### config.mk
export PLATFORM = ihp-sg13g2
export DESIGN_NAME = hi_lo_muldiv_unit
export DESIGN_NICKNAME = d
export VERILOG_FILES = /design/src/rtl/hi_lo_muldiv_unit.sv
export SDC_FILE = /design/constraint.sdc
export NUM_CORES = 1
export LEC_CHECK = 0
export BUFFER_PORTS_ARGS = -buffer_cell sg13g2_buf_2
export CAP_MARGIN = 20
export CORE_MARGIN = 17
export CORE_UTILIZATION = 45
export CTS_BUF_LIST = sg13g2_buf_8
export DETAILED_ROUTE_END_ITERATION = 10
export GPL_ROUTABILITY_DRIVEN = 1
export HOLD_SLACK_MARGIN = 0.15
export SYNTH_ARGS = -nofsm -noshare
export SYNTH_HDL_FRONTEND = slang
export SYNTH_SLANG_ARGS = --single-unit
### constraint.sdc
create_clock -name clk -period 7.5 [get_ports clk]
set_input_delay 0.75 -clock clk [delete_from_list [all_inputs] [get_ports clk]]
set_output_delay 0.75 -clock clk [all_outputs]
set_load 0.02 [all_outputs]
### src/rtl/hi_lo_muldiv_unit.sv
// Iterative multiply/divide engine that owns the architectural HI/LO registers.
// Uses shift-add multiply and restoring divide, one bit per cycle, with a final sign-fix cycle.
module hi_lo_muldiv_unit #(
  parameter int DATA_WIDTH   = 32,
  parameter int ALU_OP_WIDTH = 5,
  parameter logic [ALU_OP_WIDTH-1:0] ALU_OP_MUL  = 5'h18,
  parameter logic [ALU_OP_WIDTH-1:0] ALU_OP_MULU = 5'h19,
  parameter logic [ALU_OP_WIDTH-1:0] ALU_OP_DIV  = 5'h1a,
  parameter logic [ALU_OP_WIDTH-1:0] ALU_OP_DIVU = 5'h1b,
  parameter logic [ALU_OP_WIDTH-1:0] ALU_OP_MTHI = 5'h1c,
  parameter logic [ALU_OP_WIDTH-1:0] ALU_OP_MTLO = 5'h1d
) (
  input  logic                    clk,
  input  logic                    rst_n,
  input  logic                    en,
  input  logic                    req,
  input  logic [ALU_OP_WIDTH-1:0] op,
  input  logic [DATA_WIDTH-1:0]   rs,
  input  logic [DATA_WIDTH-1:0]   rt,
  input  logic                    flush,
  output logic [DATA_WIDTH-1:0]   hi,
  output logic [DATA_WIDTH-1:0]   lo,
  output logic                    busy,
  output logic                    done
);

  localparam int W  = DATA_WIDTH;
  localparam int CW = $clog2(DATA_WIDTH) + 1;
  localparam logic [CW-1:0] LAST_STEP = CW'(DATA_WIDTH - 1);

  typedef enum logic [1:0] {IDLE, MUL, DIV, FIX} state_t;

  state_t          state;
  logic [CW-1:0]   cnt;
  logic [2*W-1:0]  prod;
  logic [W-1:0]    mcand;
  logic [W-1:0]    rem;
  logic            neg_res;
  logic            neg_rem;
  logic            is_div_op;

  logic            is_mul;
  logic            is_div;
  logic            is_signed;
  logic            rs_neg;
  logic            rt_neg;
  logic [W-1:0]    rs_mag;
  logic [W-1:0]    rt_mag;
  logic [W:0]      mul_sum;
  logic [W:0]      div_shift;
  logic [W+1:0]    div_diff;
  logic [2*W-1:0]  prod_neg;
  logic [W-1:0]    quo_neg;
  logic [W-1:0]    rem_neg;

  // prod doubles as the multiply accumulator and, in its low half, the dividend/quotient shifter;
  // div_shift is the partial remainder for the current restoring step.
  always_comb begin
    is_mul    = (op == ALU_OP_MUL) || (op == ALU_OP_MULU);
    is_div    = (op == ALU_OP_DIV) || (op == ALU_OP_DIVU);
    is_signed = (op == ALU_OP_MUL) || (op == ALU_OP_DIV);
    rs_neg    = is_signed & rs[W-1];
    rt_neg    = is_signed & rt[W-1];
    rs_mag    = rs_neg ? -rs : rs;
    rt_mag    = rt_neg ? -rt : rt;
    mul_sum   = {1'b0, prod[2*W-1:W]} + (prod[0] ? {1'b0, mcand} : {(W+1){1'b0}});
    div_shift = {rem, prod[W-1]};
    div_diff  = {1'b0, div_shift} - {2'b00, mcand};
    prod_neg  = -prod;
    quo_neg   = -prod[W-1:0];
    rem_neg   = -rem;
  end

  always_ff @(posedge clk or negedge rst_n) begin
    if (!rst_n) begin
      state     <= IDLE;
      cnt       <= '0;
      prod      <= '0;
      mcand     <= '0;
      rem       <= '0;
      neg_res   <= 1'b0;
      neg_rem   <= 1'b0;
      is_div_op <= 1'b0;
      hi        <= '0;
      lo        <= '0;
      busy      <= 1'b0;
      done      <= 1'b0;
    end else begin
      done <= 1'b0;
      case (state)
        IDLE: begin
          if (en && req && !flush && (is_mul || is_div)) begin
            busy      <= 1'b1;
            cnt       <= '0;
            rem       <= '0;
            neg_res   <= rs_neg ^ rt_neg;
            neg_rem   <= rs_neg;
            is_div_op <= is_div;
            if (is_mul) begin
              prod  <= {{W{1'b0}}, rt_mag};
              mcand <= rs_mag;
              state <= MUL;
            end else if (rt == '0) begin
              // Divide by zero: preload the fixed result so FIX emits lo=all-ones, hi=rs.
              prod    <= {{W{1'b0}}, {W{1'b1}}};
              rem     <= rs;
              mcand   <= '0;
              neg_res <= 1'b0;
              neg_rem <= 1'b0;
              state   <= FIX;
            end else begin
              prod  <= {{W{1'b0}}, rs_mag};
              mcand <= rt_mag;
              state <= DIV;
            end
          end else if (en && op == ALU_OP_MTHI) begin
            hi <= rs;
          end else if (en && op == ALU_OP_MTLO) begin
            lo <= rs;
          end
        end
        MUL: begin
          if (flush) begin
            busy  <= 1'b0;
            state <= IDLE;
          end else begin
            prod <= {mul_sum, prod[W-1:1]};
            cnt  <= cnt + CW'(1);
            if (cnt == LAST_STEP) state <= FIX;
          end
        end
        DIV: begin
          if (flush) begin
            busy  <= 1'b0;
            state <= IDLE;
          end else begin
            rem            <= div_diff[W+1] ? div_shift[W-1:0] : div_diff[W-1:0];
            prod[W-1:0]    <= {prod[W-2:0], ~div_diff[W+1]};
            cnt            <= cnt + CW'(1);
            if (cnt == LAST_STEP) state <= FIX;
          end
        end
        FIX: begin
          busy  <= 1'b0;
          state <= IDLE;
          if (!flush) begin
            done <= 1'b1;
            if (is_div_op) begin
              lo <= neg_res ? quo_neg : prod[W-1:0];
              hi <= neg_rem ? rem_neg : rem;
            end else begin
              {hi, lo} <= neg_res ? prod_neg : prod;
            end
          end
        end
        default: begin
          busy  <= 1'b0;
          state <= IDLE;
        end
      endcase
    end
  end

endmodule

# Word level (Yosys, flattened, before mapping)
# Cells that the tools add are included.
[totals] reg_bits=205 out_inout_bits=66 elab_cells=123
[classes] n_reduce_logical=27 addsub=8 mux=50 bitwise_logic=4 n_eq_ne=21
[ops] cell="$mux W32" n=24
[ops] cell="$pmux W32 S2" n=4
[ops] cell="$mux W64" n=3
[ops] cell="$neg A32 Y32" n=4
[ops] cell="$pmux W32 S3" n=1
[ops] cell="$neg A64 Y64" n=1
[ops] cell="$sub A33 B32 Y34" n=1
[ops] cell="$add A32 B32 Y33" n=1
[ops] cell="$logic_not A32 Y1" n=1
[ops] cell="$eq A5 B5 Y1 const B" n=6
[ops] cell="$ne A2 B2 Y1 const B" n=9
[ops] cell="$mux W6" n=2
[ops] cell="$pmux W6 S2" n=1
[ops] cell="$mux W1" n=9
[ops] cell="$reduce_and A3 Y1" n=3
[ops] cell="$mux W2" n=4
[ops] cell="$reduce_and A4 Y1" n=2
[ops] cell="$reduce_bool A2 Y1" n=4
[ops] cell="$add A6 B1 Y6 const B" n=1
[ops] cell="$eq A6 B5 Y1 const B" n=1
[ops] cell="$pmux W2 S3" n=1
[ops] cell="$reduce_and A2 Y1" n=3
[ops] cell="$logic_and A1 B1 Y1" n=5
[ops] cell="$reduce_and A5 Y1" n=1
[ops] cell="13 further kinds" n=18

# Longest topological paths before layout
# Gate-level depths: netlist of the first run.
[logic_depth] word_depth=8 mapped_depth=19

# Worst setup path before layout of the first run
# OpenSTA, ideal clock, no wires.
[synth_path] path_kind="input to register" start="in rt[1]" end="reg rem[30]" t_required_ps=7362 setup_ps=138 path_stages=17 n_path_buf=6 arrival_time_ps=2764 slack_ps=4597 cell_sequence="buf_1 -> nor4_2 -> and4_1 -> nand2b_1 -> nor3_2 -> nand3_1 -> nor4_1 -> buf_2 -> nand3b_1 -> buf_2 -> or4_1 -> buf_4 -> nor3_2 -> buf_4 -> buf_4 -> a21oi_1 -> a221oi_1"
[synth_via] elab_chain_len=5
[synth_lines] item="start: declaration" line="19" source="input logic [DATA_WIDTH-1:0] rt,"
[synth_lines] item="$logic_not A32 Y1" line="103" source="end else if (rt == '0) begin"
[synth_lines] item="$mux W32" line="103"
[synth_lines] item="$mux W32" line="99" source="if (is_mul) begin"
[synth_lines] item="$mux W32" line="92" source="if (en && req && !flush && (is_mul || is_div)) begin"
[synth_lines] item="$pmux W32 S2" line="90" source="case (state)"
[synth_lines] item="end signal: assignment" line="106" source="rem <= rs;"
[synth_lines] item="end signal: assignment" line="137" source="rem <= div_diff[W+1] ? div_shift[W-1:0] : div_diff[W-1:0];"
[synth_lines] item="end: declaration" line="37" source="logic [W-1:0] rem;"
# No other way between the ends. The select of a mux whose other input is x is not followed.
# A chain may end at the register's enable or synchronous reset.

# Worst setup path after layout of the first run
[layout_path] start="in rt[1]" end="reg rem[7]"
# Same word-level chain as after synthesis.

==> impl_metrics.yaml, run 1 <==
placed_design:
  place_ws_ns: 3.26
  dp.cells: 2637
  placed_area_um2: 33400
  dp_hpwl_um: 72300
  port-buffer-count: 139
  place_congestion: 0.527
clock_tree:
  ctsResizeCount: 0
  cts_setup_buffers: 0
  postCtsHoldBufs: 0
  cts_buffers: 31
  cts.clk_slew.worst_paths_ns: 0.04
  cts_max_level: 2
  cts_tree: "built"
  clk_latency_ns: 0.30
  clock-sinks: 205
  clock_path_buffers: 3
  root_buffer: "buf_8"
sta:
  relSlewSlack: 0.678
  drv_fanout: 0
  finalWorstSetupSlack_ns: 3.44
  setup_viol: 0
  finalWorstPathRequiredPeriod_ns: 4.06
  fmax_mhz: 247
  skew_ns: 0.0172
  slew_viol_final: 0
  hold_violations: 0
  fin_tns_setup_ns: 0
  period_share: 0.541
  worst_slew_pin_slew_ns: 0.808
  hold_ws_ns: 0.284
  rsz0062_at_grt: "no"
job:
  max_cap_violations: 0
floorplan:
  num_rows: 71
  core-area_um2: 72700
  die_w_um: 305
  chipHeight_um: 305
  nWellTaps: 0
  initial_utilization: 0.455
  dieArea_um2: 93100
  io-pin-count: 140
worst_hold_path:
  worst_hold_path_type: "register to register"
finish:
  antenna_cells: 0
  final_nets: 2744
  syn_to_final_growth_pct: 3.48
  fin_area_um2: 34200
  stdcell_count: 2672
  drive_gt1_frac: 0.0692
setup_path:
  arrival_ns: 4.22
  critPathTopFamily: "simple AND/OR/NAND/NOR gates"
  crit_buf_inv: 4
  critical_path.most_common_cell: "buf_1"
  crit_slowest_cell: "nor4_1"
  cp_max_fo: 8
  crit_path_cell_trace: "buf_2 > nor4_2 > and4_1 > nand2b_1 > nor3_2 > nand3_1 > nor4_1 > nand3b_1 > or4_1 > nor3_2 > buf_1 > buf_1 > buf_1 > a221oi_1 > o21ai_1 > mux2_1"
  critical-path-max-stage-delay_ns: 0.54
  worstSetupPathType: "primary input to register"
  end_kind: "register"
  worstSetupStartpointType: "primary input"
  cp.required_ns: 7.67
global_route:
  grt_pass1_wl_um: 130000
  grt_pass1_vias: 18000
  gr-usage-all-layers: 0.119
  overflow: 0
  grt_max_degree: 9
  antenna_found_initial: 0
logic_synthesis:
  postSynthCellCount: 2601
  syn_area_per_cell_um2: 12.7
  ys_warn_count: 1
  ys_seq_area_frac: 0.304
  syn_nets: 2675
  ys_types: 32
  netlist_area_um2: 33100
  synth_seq_cells: 205
detailed_routing:
  drtIter0Drc: 1392
  ant_nets: 0
  firstDrtPassIters: 5
  drt-vias-per-instance: 6.94
  dr_total_vias: 18500
  wl_per_cell_um: 32.8
  drc: 0
  routed_wl_um: 87500
pwr:
  peakVddDrop_mv: 3.32
  p_per_area_nw_per_um2: 114
  p_leak_nw: 2520
outcome:
  status: "complete, no violations"
metal layers:
layer	up-vias	share of wire	track usage	wire length (um)
Metal5	-	0.00049	0	43
Metal4	10	0.069	0.0103	6060
Metal3	818	0.45	0.195	39600
Metal2	8631	0.48	0.281	41900
Metal1	9090	-	-	-
per-stage QoR:
step                utilization  power [mW]
floorplan                     -        2.89
global placement          0.460        3.21
detailed placement        0.460        3.24
CTS                       0.471        3.86
global route              0.471        4.08
finish                    0.471        3.89
synthesized netlist by cell type (all sizes together):
library cell,number,area share
a21o,39,0.015
a21oi,193,0.053
a221oi,94,0.041
a22oi,67,0.022
and2,41,0.011
and3,10,0.0038
and4,7,0.0031
buf,352,0.082
dfrbpq,205,0.30
inv,95,0.016
mux2,47,0.026
nand2,288,0.063
nand2b,55,0.015
nand3,81,0.022
nand3b,8,0.0031
nand4,11,0.0036
nor2,214,0.047
nor2b,45,0.012
nor3,71,0.020
nor4,25,0.010
o21ai,320,0.088
or2,43,0.012
or3,18,0.0069
or4,12,0.0053
xnor2,169,0.074
xor2,91,0.040
logic make-up (layout without fill, tap and decap cells):
group	after synthesis	count (layout)	synth area share
simple gates	929	929	0.239
xor+xnor	260	260	0.114
buf+inv	447	518	0.0976
compound gates	713	713	0.219
flops	205	205	0.304
mux	47	47	0.0258
tightest hold or removal path, stage by stage, from the launching register on:
cell and delay (ns):
dfrbpq_1 0.18, nand2_1 0.04, o21ai_1 0.04
path summary, 6_finish.rpt:
path                       slack (ns)       end  cells past startpoint  startpoint
min in group asynchronous        0.75  prod[55]                      1       rst_n
max reg2reg                      3.95    rem[7]                     13    prod[31]
max in group asynchronous        5.45     lo[5]                      6       rst_n
min reg2reg                      0.28    lo[24]                      2      lo[24]
max                              3.44    rem[7]                     16       rt[1]
min                              0.28    lo[24]                      2      lo[24]
flip-flops by register name (all words and copies together), names as in the netlist:
name,count
lo,32
mcand,32
busy,1
neg_rem,1
prod,64
state,2
cnt,6
neg_res,1
done,1
is_div_op,1
hi,32
rem,32
power by group:
group | switching [mW] | internal (mW)
sequential | 0.185 | 1.76
combinational | 0.797 | 0.519
clock | 0.307 | 0.325
total | 1.29 | 2.60
placed cells by master, fill, tap and decap left out, types with 47 or more instances in the layout:
| master | n |
|---|---|
| a21oi_1 | 192 |
| a221oi_1 | 94 |
| a22oi_1 | 67 |
| buf_1 | 249 |
| buf_2 | 139 |
| dfrbpq_1 | 205 |
| inv_1 | 96 |
| mux2_1 | 47 |
| nand2_1 | 288 |
| nand2b_1 | 54 |
| nand3_1 | 81 |
| nor2_1 | 214 |
| nor3_1 | 67 |
| o21ai_1 | 320 |
| xnor2_1 | 169 |
| xor2_1 | 91 |
cell type report:
type	count	area, um2
Fill cell	4548	38400
Multi-Input combinational cell	1949	19800
Sequential cell	205	10000
Timing Repair Buffer	388	3070
Clock buffer	33	778
Inverter	95	517
Clock inverter	2	12.7
Power figures use the tool's default switching activity.
==> run 2: changes to the inputs <==
- clock period: 7.5 -> 3.96 ns (I/O delays scaled with it)
==> run 2 against run 1 <==
  * Utilization increased by 0.077 points
  * Flip-flop and latch count did not move
  * Clock skew down 0.00082 ns
  * Critical path depth up 1
==> impl_metrics.yaml, run 2 (synthesis results as in run 1) <==
outcome:
  status: "complete, no violations"
setup_path:
  cp.required_ns: 4.11
  critical_path.most_common_cell: "buf_1"
  critPathTopFamily: "simple AND/OR/NAND/NOR gates"
  r2r.worst_path.cells: 13
  worst-path-stages: 17
  cp_max_fo: 8
  worstSetupStartpointType: "primary input"
  arrival_ns: 3.45
  critical-path-max-stage-delay_ns: 0.33
  end_kind: "register"
  worstSetupPathType: "primary input to register"
  crit_path_cell_trace: "buf_2 > nor4_2 > and4_1 > nand2b_1 > nor3_2 > nand3_1 > nor4_1 > buf_1 > nand3b_1 > or4_1 > nor3_2 > buf_1 > buf_1 > a21oi_1 > o21ai_1 > a21oi_1 > a22oi_1"
  crit_buf_inv: 4
  crit_slowest_cell: "nand3b_1"
floorplan:
  dieArea_um2: 93100
  chipHeight_um: 305
  initial_utilization: 0.455
  io-pin-count: 140
  die_w_um: 305
  core-area_um2: 72700
  nWellTaps: 0
  num_rows: 71
clock_tree:
  root_buffer: "buf_8"
  clock_path_buffers: 3
  clk_latency_ns: 0.30
  ctsResizeCount: 0
  cts_setup_buffers: 0
  cts_tree: "built"
  postCtsHoldBufs: 0
  clock-sinks: 205
  cts.clk_slew.worst_paths_ns: 0.03
  cts_buffers: 31
  cts_max_level: 2
global_route:
  grt_pass1_vias: 17800
  antenna_found_initial: 0
  overflow: 0
  grt_pass1_wl_um: 131000
  gr-usage-all-layers: 0.120
  grt_max_degree: 9
sta:
  hold_ws_ns: 0.283
  rsz0062_at_grt: "no"
  skew_ns: 0.0164
  setup_viol: 0
  period_share: 0.834
  finalWorstPathRequiredPeriod_ns: 3.30
  relSlewSlack: 0.648
  fmax_mhz: 303
  fin_tns_setup_ns: 0
  slew_viol_final: 0
  drv_fanout: 0
  hold_violations: 0
  finalWorstSetupSlack_ns: 0.656
  worst_slew_pin_slew_ns: 0.881
pwr:
  intPower_mw: 4.93
  p_per_area_nw_per_um2: 215
  peakVddDrop_mv: 5.30
  p_switching_mw: 2.44
  pwr-share-seq: 0.497
  p_leak_nw: 2540
  p_clk_frac: 0.162
  comb_power_share: 0.341
  p_sw_frac: 0.331
placed_design:
  place_ws_ns: 0.538
  place_congestion: 0.540
  dp.cells: 2643
  port-buffer-count: 139
  dp_hpwl_um: 72500
detailed_routing:
  wl_metal3_um: 40100
  routed_wl_um: 88200
  drt-vias-per-instance: 7.04
  wl_metal4_um: 6250
  firstDrtPassIters: 6
  drc: 0
  wl_metal2_um: 41600
  drtIter0Drc: 1391
  wl_per_cell_um: 32.9
  ant_nets: 0
  dr_total_vias: 18800
finish:
  stdcell_count: 2679
  syn_to_final_growth_pct: 3.65
  drive_gt1_frac: 0.0705
  layout_commonest_cell: "o21ai_1"
  final.fill_count: 4469
  antenna_cells: 0
  final_cell_mix: "o21ai_1, nand2_1, buf_1"
  final_nets: 2750
  largest_register: "prod"
  largest_register_ffs: 64
  utilization: 0.472
worst_hold_path:
  min_delay_path_depth: 2
  worst_hold_path_type: "register to register"
job:
  max_cap_violations: 0
-- run 2: cell types whose count changed in the layout (fill, tap and decap cells not counted) --
cell | previous run | this run
inv_2 | 1 | 0
buf_2 | 139 | 144
buf_1 | 249 | 250
inv_1 | 96 | 98
-- run 2: cell type report --
cell class | count | area, um2 | area share
clock inverter | 3 | 16.3 | 0.000477
inverter | 95 | 517 | 0.0151
timing repair buffer | 394 | 3120 | 0.0911
multi-input combinational | 1949 | 19800 | 0.578
sequential | 205 | 10000 | 0.293
clock buffer | 33 | 778 | 0.0227
-- run 2: metal layers --
| layer | part of all wire | track usage | up-vias |
|---|---|---|---|
| Metal3 | 0.46 | 0.195 | 855 |
| Metal1 | - | - | 9096 |
| Metal5 | 0.0017 | 0 | - |
| Metal4 | 0.071 | 0.00957 | 14 |
| Metal2 | 0.47 | 0.283 | 8883 |
-- run 2: final timing paths --
| kind | startpoint | endpoint | slack (ns) |
|---|---|---|---|
| setup / recovery | rt[1] | rem[27] | 0.66 |
| hold / removal | lo[10] | lo[10] | 0.28 |
| setup reg to reg | prod[31] | rem[15] | 0.67 |
| hold reg to reg | lo[10] | lo[10] | 0.28 |
| max in group asynchronous | rst_n | rem[2] | 2.45 |
| min in group asynchronous | rst_n | hi[19] | 0.43 |
-- run 2: worst register-to-register path, delay by kind of cell, from the launching register on --
kind	cells	stage delay, ns
and+or+nand+nor	3	0.54
muxes	1	0.13
DFF	1	0.29
AOI/OAI and AO/OA	9	2.21
-- run 2: power groups by stage --
stage / clock network, mW / logic [mW] / registers [mW]
6_report: 1.20 / 2.52 / 3.66
5_1_grt: 1.27 / 2.74 / 3.70
4_1_cts: 1.19 / 2.47 / 3.66
3_5_place_dp: 0 / 2.46 / 3.68
3_3_place_gp: 0 / 2.42 / 3.67
2_1_floorplan: 0 / 1.98 / 3.49
-- run 2: stage by stage --
stage / instance area, um2 / power, mW
global placement: 33500 / 6.09
floorplan: 33100 / 5.47
finish: 34300 / 7.37
detailed placement: 33500 / 6.14
CTS: 34300 / 7.32
global route: 34300 / 7.71
==> run 3: changes to the inputs <==
- clock period: 3.96 -> 3.35 ns (I/O delays scaled with it)
==> run 3 against run 2 <==
  * Combinational power up 19%
  * Count of clock-buffer cells in the layout unchanged
  * Register-to-register slack lost 0.42 ns
  * Non-clock buffer count is 19 higher
  * Total power grew 19%
  * Setup slack worse by 0.40 ns
  * Sequential power is 19% higher
  * Critical path type is now register to register
  * Global-route usage is 0.21 points higher
  * Die area is the same
  * Via count about the same
  * Flip-flop and latch count unchanged
  * Largest cell class unchanged
==> impl_metrics.yaml, run 3 (synthesis results as in run 1) <==
outcome:
  status: "complete, no violations"
detailed_routing:
  dr_total_vias: 18900
  wl_per_cell_um: 33.0
  drt-vias-per-instance: 6.98
  wl_metal2_um: 42200
  wl_metal3_um: 40300
  wl_metal4_um: 6480
  routed_wl_um: 89100
  ant_nets: 0
  drtIter0Drc: 1552
  firstDrtPassIters: 5
  drc: 0
setup_path:
  critical-path-max-stage-delay_ns: 0.31
  crit_path_cell_trace: "nor2b_1 > o21ai_1 > a221oi_1 > a21oi_2 > a22oi_1 > nand3_1 > o21ai_1 > nand3_1 > a221oi_1 > a221oi_1 > buf_2 > o21ai_1 > xnor2_1 > a21oi_1"
  worst-path-stages: 14
  arrival_ns: 3.24
  cp.required_ns: 3.49
  crit_slowest_cell: "a221oi_1"
  crit_buf_inv: 1
  worstSetupPathType: "register to register"
  critPathTopFamily: "compound AO/OA/AOI/OAI gates"
  r2r.worst_path.cells: 14
  cp_max_fo: 8
  end_kind: "register"
  worstSetupStartpointType: "register"
floorplan:
  die_w_um: 305
  core-area_um2: 72700
  dieArea_um2: 93100
  chipHeight_um: 305
  nWellTaps: 0
  initial_utilization: 0.455
  num_rows: 71
  io-pin-count: 140
sta:
  hold_violations: 0
  finalWorstPathRequiredPeriod_ns: 3.10
  worst_slew_pin_slew_ns: 0.590
  fmax_mhz: 323
  skew_ns: 0.0159
  hold_ws_ns: 0.279
  period_share: 0.924
  rsz0062_at_grt: "no"
  drv_fanout: 0
  setup_viol: 0
  finalWorstSetupSlack_ns: 0.255
  fin_tns_setup_ns: 0
  relSlewSlack: 0.765
  slew_viol_final: 0
finish:
  syn_to_final_growth_pct: 4.19
  final_cell_mix: "o21ai_1, nand2_1, buf_1"
  seq_area_um2: 10000
  antenna_cells: 0
  final_nets: 2770
  final.fill_count: 4515
  layout_commonest_cell: "o21ai_1"
  largest_register_ffs: 64
  multi_input_area_um2: 19800
  largest_register: "prod"
  drive_gt1_frac: 0.0718
clock_tree:
  cts_setup_buffers: 0
  clock-sinks: 205
  root_buffer: "buf_8"
  clock_path_buffers: 3
  ctsResizeCount: 0
  cts.clk_slew.worst_paths_ns: 0.04
  cts_tree: "built"
  cts_max_level: 2
  cts_buffers: 32
  postCtsHoldBufs: 0
  clk_latency_ns: 0.29
global_route:
  gr-usage-all-layers: 0.122
  antenna_found_initial: 0
  grt_max_degree: 9
  grt_pass1_vias: 18300
  grt_pass1_wl_um: 133000
  overflow: 0
pwr:
  p_leak_nw: 2520
  p_per_area_nw_per_um2: 254
  p_total_mw: 8.76
  peakVddDrop_mv: 9.14
placed_design:
  place_congestion: 0.539
  place_ws_ns: 0.351
  port-buffer-count: 139
  dp_hpwl_um: 73400
job:
  max_cap_violations: 0
worst_hold_path:
  min_delay_path_depth: 2
  worst_hold_path_type: "primary input to register"
## run 3: path summary, 6_finish.rpt
kind | slack [ns] | endpoint | startpoint
worst max-delay path | 0.25 | rem[13] | mcand[0]
worst min-delay path | 0.28 | is_div_op | op[1]
worst max register to register | 0.25 | rem[13] | mcand[0]
worst min register to register | 0.29 | prod[54] | prod[54]
max in group asynchronous | 1.97 | lo[4] | rst_n
min in group asynchronous | 0.51 | prod[47] | rst_n
## run 3: layer usage
metal / part of all wire / GRT usage / vias up
Metal4: 0.073 / 0.0129 / 13
Metal2: 0.47 / 0.285 / 8917
Metal5: 0.0011 / 0 / -
Metal1: - / - / 9150
Metal3: 0.45 / 0.198 / 780
## run 3: stage by stage
stage,util,instance area [um2],instances
2_1_floorplan,-,33100,2601
3_3_place_gp,0.463,33600,2662
3_5_place_dp,0.463,33600,2662
4_1_cts,0.474,34400,2702
5_1_grt,0.474,34400,2702
6_report,0.474,34400,2702
## run 3: report_power, final
group          switching [mW]  total, mW  internal, mW
combinational            1.82       3.00          1.17
clock                   0.691       1.43         0.735
sequential              0.403       4.34          3.94
total                    2.92       8.76          5.84
## run 3: worst reg2reg max path: stages (launching register included)
cell and delay, ns:
dfrbpq_1 0.23, nor2b_1 0.18, o21ai_1 0.19, a221oi_1 0.30
a21oi_2 0.18, a22oi_1 0.22, nand3_1 0.17, o21ai_1 0.16
nand3_1 0.20, a221oi_1 0.31, a221oi_1 0.25, buf_2 0.20
o21ai_1 0.16, xnor2_1 0.13, a21oi_1 0.08
## run 3: area by class of cell
| type | count | area share |
|---|---|---|
| timing repair buffer | 413 | 0.0949 |
| clock buffer | 33 | 0.0226 |
| multi-input combinational | 1949 | 0.575 |
| sequential | 205 | 0.292 |
| clock inverter | 7 | 0.00132 |
| inverter | 95 | 0.0150 |
